[config.mk]
export PLATFORM = asap7
export DESIGN_NAME = fetch_stage
export DESIGN_NICKNAME = d
export VERILOG_FILES = /design/src/rtl/riscv_pkg.sv /design/src/rtl/fetch_stage_pc_reg.sv /design/src/rtl/fetch_stage.sv
export SDC_FILE = /design/constraint.sdc
export NUM_CORES = 1
export LEC_CHECK = 0
export ABC_AREA = 0
export BUFFER_PORTS_ARGS = -buffer_cell BUFx2_ASAP7_75t_R
export CORE_ASPECT_RATIO = 2
export CORE_MARGIN = 3
export CORE_UTILIZATION = 25
export CORNER = BC
export CTS_CLUSTER_DIAMETER = 15
export CTS_CLUSTER_SIZE = 8
export DETAILED_ROUTE_END_ITERATION = 10
export PLACE_DENSITY = 0.45
export SLEW_MARGIN = 10
export SYNTH_ARGS = -nofsm -noshare
export SYNTH_HDL_FRONTEND = slang
export SYNTH_SLANG_ARGS = --single-unit
[constraint.sdc]
# times in ps, capacitances in fF
create_clock -name clk -period 290 [get_ports clk]
set_input_delay 43.5 -clock clk [delete_from_list [all_inputs] [get_ports clk]]
set_output_delay 43.5 -clock clk [all_outputs]
set_load 0.5 [all_outputs]
[src/rtl/riscv_pkg.sv]
// Shared RV32 pipeline definitions: datapath width, canonical NOP and the
// IF/ID register layout that decode also consumes.
package riscv_pkg;

   localparam int unsigned XLEN = 32;
   localparam logic [31:0] NOP_INSTR = 32'h0000_0013;

   typedef struct packed {
      logic            valid;
      logic [XLEN-1:0] pc;
      logic [XLEN-1:0] pc4;
      logic [31:0]     instr;
   } if_id_t;

endpackage

[src/rtl/fetch_stage_pc_reg.sv]
// Program counter with redirect/stall/sequential next-PC selection and the
// +4 incrementer shared with the IF/ID register.
module pc_reg
   import riscv_pkg::*;
#(
   parameter int unsigned          XLEN     = riscv_pkg::XLEN,
   parameter logic [XLEN-1:0]      RESET_PC = '0
) (
   input  logic            clk,
   input  logic            rstn,
   input  logic            stall,
   input  logic            redirect,
   input  logic [XLEN-1:0] redirect_pc,
   output logic [XLEN-1:0] pc,
   output logic [XLEN-1:0] pc4
);

   logic [XLEN-1:0] pc_next;

   // Modulo add: wraps from the top word back to 0 without any flag.
   assign pc4 = pc + XLEN'(4);

   always_comb begin
      pc_next = pc4;
      if (redirect) begin
         pc_next = {redirect_pc[XLEN-1:2], 2'b00};
      end else if (stall) begin
         pc_next = pc;
      end
   end

   always_ff @(posedge clk) begin
      if (!rstn) begin
         pc <= RESET_PC;
      end else begin
         pc <= pc_next;
      end
   end

endmodule

[src/rtl/fetch_stage.sv]
// Instruction-fetch stage: drives the instruction memory from the PC and
// captures the returned word into the IF/ID register for decode.
module fetch_stage
   import riscv_pkg::*;
#(
   parameter int unsigned     XLEN      = riscv_pkg::XLEN,
   parameter logic [XLEN-1:0] RESET_PC  = '0,
   parameter logic [31:0]     NOP_INSTR = riscv_pkg::NOP_INSTR
) (
   input  logic            clk,
   input  logic            rstn,
   output logic [XLEN-1:0] imem_addr,
   input  logic [31:0]     imem_rdata,
   input  logic            stall_i,
   input  logic            redirect_i,
   input  logic [XLEN-1:0] redirect_pc_i,
   output logic            if_id_valid,
   output logic [XLEN-1:0] if_id_pc,
   output logic [XLEN-1:0] if_id_pc4,
   output logic [31:0]     if_id_instr,
   output logic            misalign_o,
   output logic [31:0]     fetch_count
);

   logic [XLEN-1:0] pc_q;
   logic [XLEN-1:0] pc_plus4;
   if_id_t          if_id_q;

   pc_reg #(
      .XLEN     (XLEN),
      .RESET_PC (RESET_PC)
   ) u_pc_reg (
      .clk         (clk),
      .rstn        (rstn),
      .stall       (stall_i),
      .redirect    (redirect_i),
      .redirect_pc (redirect_pc_i),
      .pc          (pc_q),
      .pc4         (pc_plus4)
   );

   assign imem_addr = pc_q;

   // Redirect flushes the slot even under stall: the fetched word is younger
   // than the redirecting instruction and must never reach decode.
   always_ff @(posedge clk) begin
      if (!rstn) begin
         if_id_q.valid <= 1'b0;
         if_id_q.pc    <= '0;
         if_id_q.pc4   <= '0;
         if_id_q.instr <= NOP_INSTR;
         misalign_o    <= 1'b0;
         fetch_count   <= '0;
      end else if (redirect_i) begin
         if_id_q.valid <= 1'b0;
         if_id_q.pc    <= '0;
         if_id_q.pc4   <= '0;
         if_id_q.instr <= NOP_INSTR;
         if (redirect_pc_i[1:0] != 2'b00) begin
            misalign_o <= 1'b1;
         end
      end else if (!stall_i) begin
         if_id_q.valid <= 1'b1;
         if_id_q.pc    <= pc_q;
         if_id_q.pc4   <= pc_plus4;
         if_id_q.instr <= imem_rdata;
         fetch_count   <= fetch_count + 32'd1;
      end
   end

   assign if_id_valid = if_id_q.valid;
   assign if_id_pc    = if_id_q.pc;
   assign if_id_pc4   = if_id_q.pc4;
   assign if_id_instr = if_id_q.instr;

endmodule

==> results.md, run 1 <==
- Post-layout instance count excluding filler cells: 1290
- Std-Cell Core Area: 421 sq um
- Iteration count of the initial detailed-routing pass: 4
- Detailed Place HPWL: between 2000 and 3000 um
- First-pass GRT wire length: around 4900 um
- Clk sinks: about 160
- Min Clock Period, post-route: 244 ps
- Commonest non-fill, non-tap cells in the layout: 227 x BUFx2, 159 x INVx1, 156 x DFFHQNx1, 69 x OA211x2, 52 x NAND2x1
- Hold Vio Cnt, Final: 0
- Hold_ws: 5.63 ps
- Die Y: approximately 35 um
- Pin count of the biggest net entering global routing: between 80 and 90
- Status: complete, no violations
- Worst r2r src: u_pc_reg.pc[2]$_SDFFE_PN0P_
- Peak supply drop: about 5.2 mV
- Commonest non-fill, non-tap cell in the layout: BUFx2
- Ratio of cells with drive above 1 in the final layout: 0.453
- Kind of critical path: reg2reg
- P&R area growth vs syn: 25.8%
- Crit-path max FO: 10
- Dpl cells: between 1000 and 1500
- # hold bufs at CTS: 5
- Pins Over Slew Limit: 0
- Power Density: approximately 16000 nW/um^2
- Insertion delay to the later sink of the worst-skew pair: between 60 and 70 ps
- Slew HR: 0.425
- Die area: 728 sq um
- Register-to-register path setup slack: roughly 46 ps
- Arr. time, crit path: 298 ps
- Ant diodes: 0
- FP Rows: 107
- CTS Buf Count: 17
- FF+latch count, synth: 156
- Final Cycle Share: 0.840
- Leak: roughly 86 nW
- DIE WIDTH: slightly above 20 um
- CTS tree: done
- Clock tree buffer depth: 2
- Req. time, crit path: 345 ps
- H-tree depth: 4
- Clk_skew: around 5.7 ps
- Hold Path Class: in2reg
- Routed len/inst: 2.63 um
- IO Pins: 230
- Number of max-cap violations: 0
- Syn Area/Cell: around 0.12 sq um
- Seq pwr share: 0.407
- Int Power: 1.58 mW
- Final setup viols: 0
- Post-CTS Resized: 0
- Via/cell ratio: approximately 6.3
- Iter 0 DRT Violations: 200
- Setup TNS: 0 ps
- Port bufs: 223
- Power share of the combinational group: 0.104
- Worst setup margin: between 40 and 50 ps
- Mapped Area: around 110 sq um
- Adder-Cell Fraction of Synth Area: 0
- Complex-gate fraction of the synthesized area: 0.205
- Critical path startpoint category: register
- Drc violations: 0
- Starting Density: 0.255
- Synth unique cells: 35
- Setup crit end: if_id_pc4[31]$_SDFFE_PP0N_
- Warnings from Yosys: 1
- Largest family of logic cells by synthesized area: simple AND/OR/NAND/NOR gates
- Vias in the first global route: roughly 7500
- Overflow after GRT: 0
- Root buf cell: BUFx8
- Total design power: about 2.1 mW
- WL final: 3390 um
- Sw power: roughly 560 uW
- Synth Instances: slightly below 900
- Achievable frequency: 4110 MHz
- Pre-CTS setup slack: ~33 ps
- Reg clk slew, reported paths: between 10 and 15 ps
- Layout Nets: approximately 1100
- Least-Margin Pin Slew: about 180 ps
- Setup bufs post-CTS: 0
- Routed Antenna Nets: 0
- XOR/XNOR share of the synthesized area: 0.0287
- FF-to-FF End: if_id_pc4[31]$_SDFFE_PP0N_
- Clock share of power: 0.489
- Sw Ratio: 0.262
- RSZ-0062 raised after global routing: no
- CP Capture Type: register
- Placer congestion estimate: roughly 0.54
- Vias: about 8100
- Tot GR Track Use: 0.0552
- CP startpoint: u_pc_reg.pc[2]$_SDFFE_PN0P_
- Seq/Total Area, Yosys: 0.424
- Worst R2R Path Depth: 5
- Simple-gate share of the synthesized area: 0.228
## final cells by class
type	instances	area (sq um)
clock buffers	19	5.77
flip-flops and latches	156	45.5
multi-input cells	482	49.5
inverters	160	7.01
well taps	214	6.24
tie cells	6	0.262
repair buffers	240	18.3
clock inverters	13	2.32
fillers	2098	286
## layer usage
| metal | routed length [um] | share of wire | GRT usage | vias up |
|---|---|---|---|---|
| M1 | - | - | - | 3232 |
| M2 | 1260 | 0.37 | 0.107 | 4336 |
| M3 | 1440 | 0.42 | 0.0998 | 404 |
| M4 | 524 | 0.15 | 0.0453 | 97 |
| M5 | 163 | 0.048 | 0.0211 | 0 |
| M6 | 0 | 0 | 0 | 0 |
| M7 | 0 | 0 | 0 | - |
## how the worst min path moves through the flow
| stage | endpoint | startpoint | slack, ps | cells past startpoint |
|---|---|---|---|---|
| floorplan | fetch_count[24]$_SDFFE_PN0P_ | fetch_count[24]$_SDFFE_PN0P_ | 39 | 1 |
| global placement | fetch_count[24]$_SDFFE_PN0P_ | fetch_count[24]$_SDFFE_PN0P_ | 42 | 1 |
| detailed placement | fetch_count[24]$_SDFFE_PN0P_ | fetch_count[24]$_SDFFE_PN0P_ | 42 | 1 |
| CTS | u_pc_reg.pc[10]$_SDFFE_PN0P_ | redirect_pc_i[10] | 1 | 3 |
| global route | u_pc_reg.pc[7]$_SDFFE_PN0P_ | redirect_pc_i[7] | 2 | 2 |
| finish | u_pc_reg.pc[15]$_SDFFE_PN0P_ | redirect_pc_i[15] | 6 | 3 |
## synthesized netlist by cell type
master,instances,area [sq um]
XNOR2x1,2,0.350
AND3x1,50,4.37
INVx1,160,7.00
AND5x1,4,0.467
DFFHQNx1,156,45.5
OR3x4,1,0.131
AOI211x1,2,0.350
OA21x2,40,4.08
BUFx2,61,4.45
AO22x1,5,0.656
OR4x1,23,2.35
OR2x2,42,3.67
NOR2x1,15,1.31
OR3x2,3,0.306
BUFx6f,4,0.583
AND2x2,36,3.15
XNOR2x2,16,2.57
XOR2x2,1,0.160
NAND2x1,52,4.55
OAI21x1,21,2.45
OR4x2,1,0.117
AO32x1,6,0.700
OA211x2,69,8.05
AND4x1,2,0.204
AOI21x1,8,0.933
NOR3x1,4,0.642
TIELOx1,1,0.0437
AOI221x1,1,0.204
BUFx3,2,0.175
OA31x2,3,0.656
OR3x1,31,2.71
OR5x1,4,0.467
AO221x2,2,0.321
AO221x1,4,0.583
AO21x1,34,2.97
## through the flow
step                utilization  cell area, sq um
floorplan                     -               107
detailed placement        0.300               126
CTS                       0.320               135
global route              0.320               135
global placement          0.300               126
finish                    0.320               135
## worst max-delay path, cell delays in order (launching register included)
cell and delay, ps:
DFFHQNx1 52, OR5x1 37, OR4x1 54, OR3x2 44
OA21x2 22, AO221x2 25
## kinds of logic after synthesis
group,count (synthesis)
DFF,156
AOI/OAI and AO/OA,195
buffers and inverters,227
and+or+nand+nor,268
xor gates and xnor gates,19
other,1
## power groups by stage
stage,sequential [mW],combinational (mW),clock (mW)
2_1_floorplan,0.888,0.157,0
4_1_cts,0.870,0.227,1.07
3_5_place_dp,0.894,0.225,0
5_1_grt,0.870,0.238,1.10
3_3_place_gp,0.894,0.225,0
6_report,0.869,0.222,1.05
(Power assumes the default switching activity.)
==> run 2, diff against run 1 <==
--- a/config.mk
+++ b/config.mk
@@ -14,7 +14,7 @@
 export CTS_CLUSTER_DIAMETER = 15
 export CTS_CLUSTER_SIZE = 8
 export DETAILED_ROUTE_END_ITERATION = 10
-export PLACE_DENSITY = 0.45
+export PLACE_DENSITY = 0.46
 export SLEW_MARGIN = 10
 export SYNTH_ARGS = -nofsm -noshare
 export SYNTH_HDL_FRONTEND = slang
==> constraint.sdc (replaced) <==
# times in ps, capacitances in fF
create_clock -name clk -period 205 [get_ports clk]
set_input_delay 30.75 -clock clk [delete_from_list [all_inputs] [get_ports clk]]
set_output_delay 30.75 -clock clk [all_outputs]
set_load 0.5 [all_outputs]
==> run 2 against run 1 <==
Effect of this change:
- clock-buffer cell count up 6
- via count rose by 6.0%
- setup slack lost 51 ps
- utilization rose by 2.6 points
- the flow now finishes with violations (negative setup slack)
- cell area increased by 8.0%
- combinational power increased by 64%
- flip-flop and latch count is the same
- total power up 51%
- critical path type unchanged
==> results.md, run 2 (synthesized netlist as in run 1, its figures left out) <==
- CTS Buf Count: 17
- Clock tree buffer depth: 2
- Crit path max-delay family: simple AND/OR/NAND/NOR gates
- Req. time, crit path: 256 ps
- Final setup viols: 10
- Via/cell ratio: a little over 6
- Pin count of the biggest net entering global routing: 61
- Hold Vio Cnt, Final: 0
- P&R area growth vs syn: 35.8%
- Achievable frequency: between 4000 and 5000 MHz
- Tot GR Track Use: 0.0576
- Max stage delay on crit path: approximately 39 ps
- Hold Path Class: in2reg
- DIE WIDTH: 20.6 um
- Layout Nets: about 1200
- Routed len/inst: 2.52 um
- Reg clk slew, reported paths: 11 ps
- Commonest non-fill, non-tap cell in the layout: BUFx2
- Die area: about 730 sq um
- Drc violations: 0
- CP Capture Type: register
- Vias in the first global route: around 8000
- Slew HR: 0.718
- Kind of critical path: reg2reg
- Pre-CTS setup slack: -11.0 ps
- Power Density: 22200 nW/um^2
- Clk_skew: about 5.2 ps
- Final Cycle Share: 1.02
- Arr. time, crit path: approximately 260 ps
- Root buf cell: BUFx8
- Iteration count of the initial detailed-routing pass: 4
- H-tree depth: 4
- First-pass GRT wire length: 5120 um
- Clk sinks: between 150 and 200
- Iter 0 DRT Violations: approximately 170
- Worst setup margin: -4.90 ps
- Vias: 8554
- Overflow after GRT: 0
- Min Clock Period, post-route: 210 ps
- Worst path slowest cell: OR5x1
- Port bufs: 223
- Setup TNS: -26.1 ps
- Ant diodes: 0
- Peak supply drop: 7.77 mV
- Insertion delay to the later sink of the worst-skew pair: a little over 60 ps
- RSZ-0062 raised after global routing: yes
- WL final: about 3500 um
- Starting Density: 0.255
- Ratio of cells with drive above 1 in the final layout: 0.513
- Number of max-cap violations: 0
- Total design power: approximately 3.2 mW
- Detailed Place HPWL: between 2000 and 3000 um
- CP bufs+invs: 1
- IO Pins: 230
- Std-Cell Core Area: approximately 420 sq um
- Critical path startpoint category: register
- Leak: about 100 nW
- FP Rows: between 100 and 150
- Status: complete, but fails checks
- Placer congestion estimate: ~0.55
- CTS tree: done
- CP cell instances: OR5x1, OR4x1, BUFx3, OR3x1, XNOR2x2, AO21x1
- Failing checks: negative setup slack
- Least-Margin Pin Slew: 90.2 ps
- Hold_ws: slightly above 5 ps
- Pins Over Slew Limit: 0
- Commonest non-fill, non-tap cells in the layout: 257 x BUFx2, 159 x INVx1, 156 x DFFHQNx1, 87 x BUFx3, 69 x OA211x2
- Die Y: between 30 and 40 um
- Crit-path max FO: 6
- Routed Antenna Nets: 0
run 2: repair_timing:
action	4_1_cts	5_1_grt
resized for setup	5	5
endpoints found under the hold margin	28	0
gates cloned	0	0
setup buffers	4	5
setup endpoints to repair	35	40
hold buffers	34	0
pin swaps	26	18
run 2: through the flow:
| step | util | std cells | cell area (sq um) |
|---|---|---|---|
| 2_1_floorplan | - | 871 | 108 |
| 3_3_place_gp | 0.317 | 1331 | 133 |
| 3_5_place_dp | 0.317 | 1331 | 133 |
| 6_report | 0.346 | 1406 | 146 |
| 5_1_grt | 0.346 | 1406 | 146 |
| 4_1_cts | 0.344 | 1401 | 145 |
run 2: final cells by class:
class | count | area, sq um
Fill cell | 2093 | 276
Multi-Input combinational cell | 482 | 50.0
Sequential cell | 156 | 45.5
Timing Repair Buffer | 356 | 28.1
Clock buffer | 25 | 7.60
Inverter | 160 | 7.01
Tap cell | 214 | 6.24
Clock inverter | 7 | 0.875
Tie cell | 6 | 0.262
run 2: where the power goes:
part | leakage [nW] | internal (mW) | switching [mW]
registers | 25.4 | 1.20 | 0.0212
logic | 66.6 | 0.194 | 0.169
clock network | 8.16 | 1.09 | 0.566
run 2: final timing paths:
kind,from,depth (start not counted),endpoint,slack [ps]
max,u_pc_reg.pc[6]$_SDFFE_PN0P_,6,if_id_pc4[23]$_SDFFE_PP0N_,-5
min,redirect_pc_i[15],4,u_pc_reg.pc[15]$_SDFFE_PN0P_,5
max reg2reg,u_pc_reg.pc[6]$_SDFFE_PN0P_,6,if_id_pc4[23]$_SDFFE_PP0N_,-5
min reg2reg,if_id_instr[1]$_SDFFE_PP1N_,2,if_id_instr[1]$_SDFFE_PP1N_,45
run 2: routing by layer:
metal | track usage | wire [um]
M2 | 0.114 | 1350
M3 | 0.108 | 1580
M4 | 0.0406 | 473
M5 | 0.0202 | 138
M6 | 0 | 0
M7 | 0 | 0
run 2: worst min-delay path, cell delays in order:
cell and delay (ps):
BUFx2 11, BUFx2 12, AND3x1 11, AO21x1 12
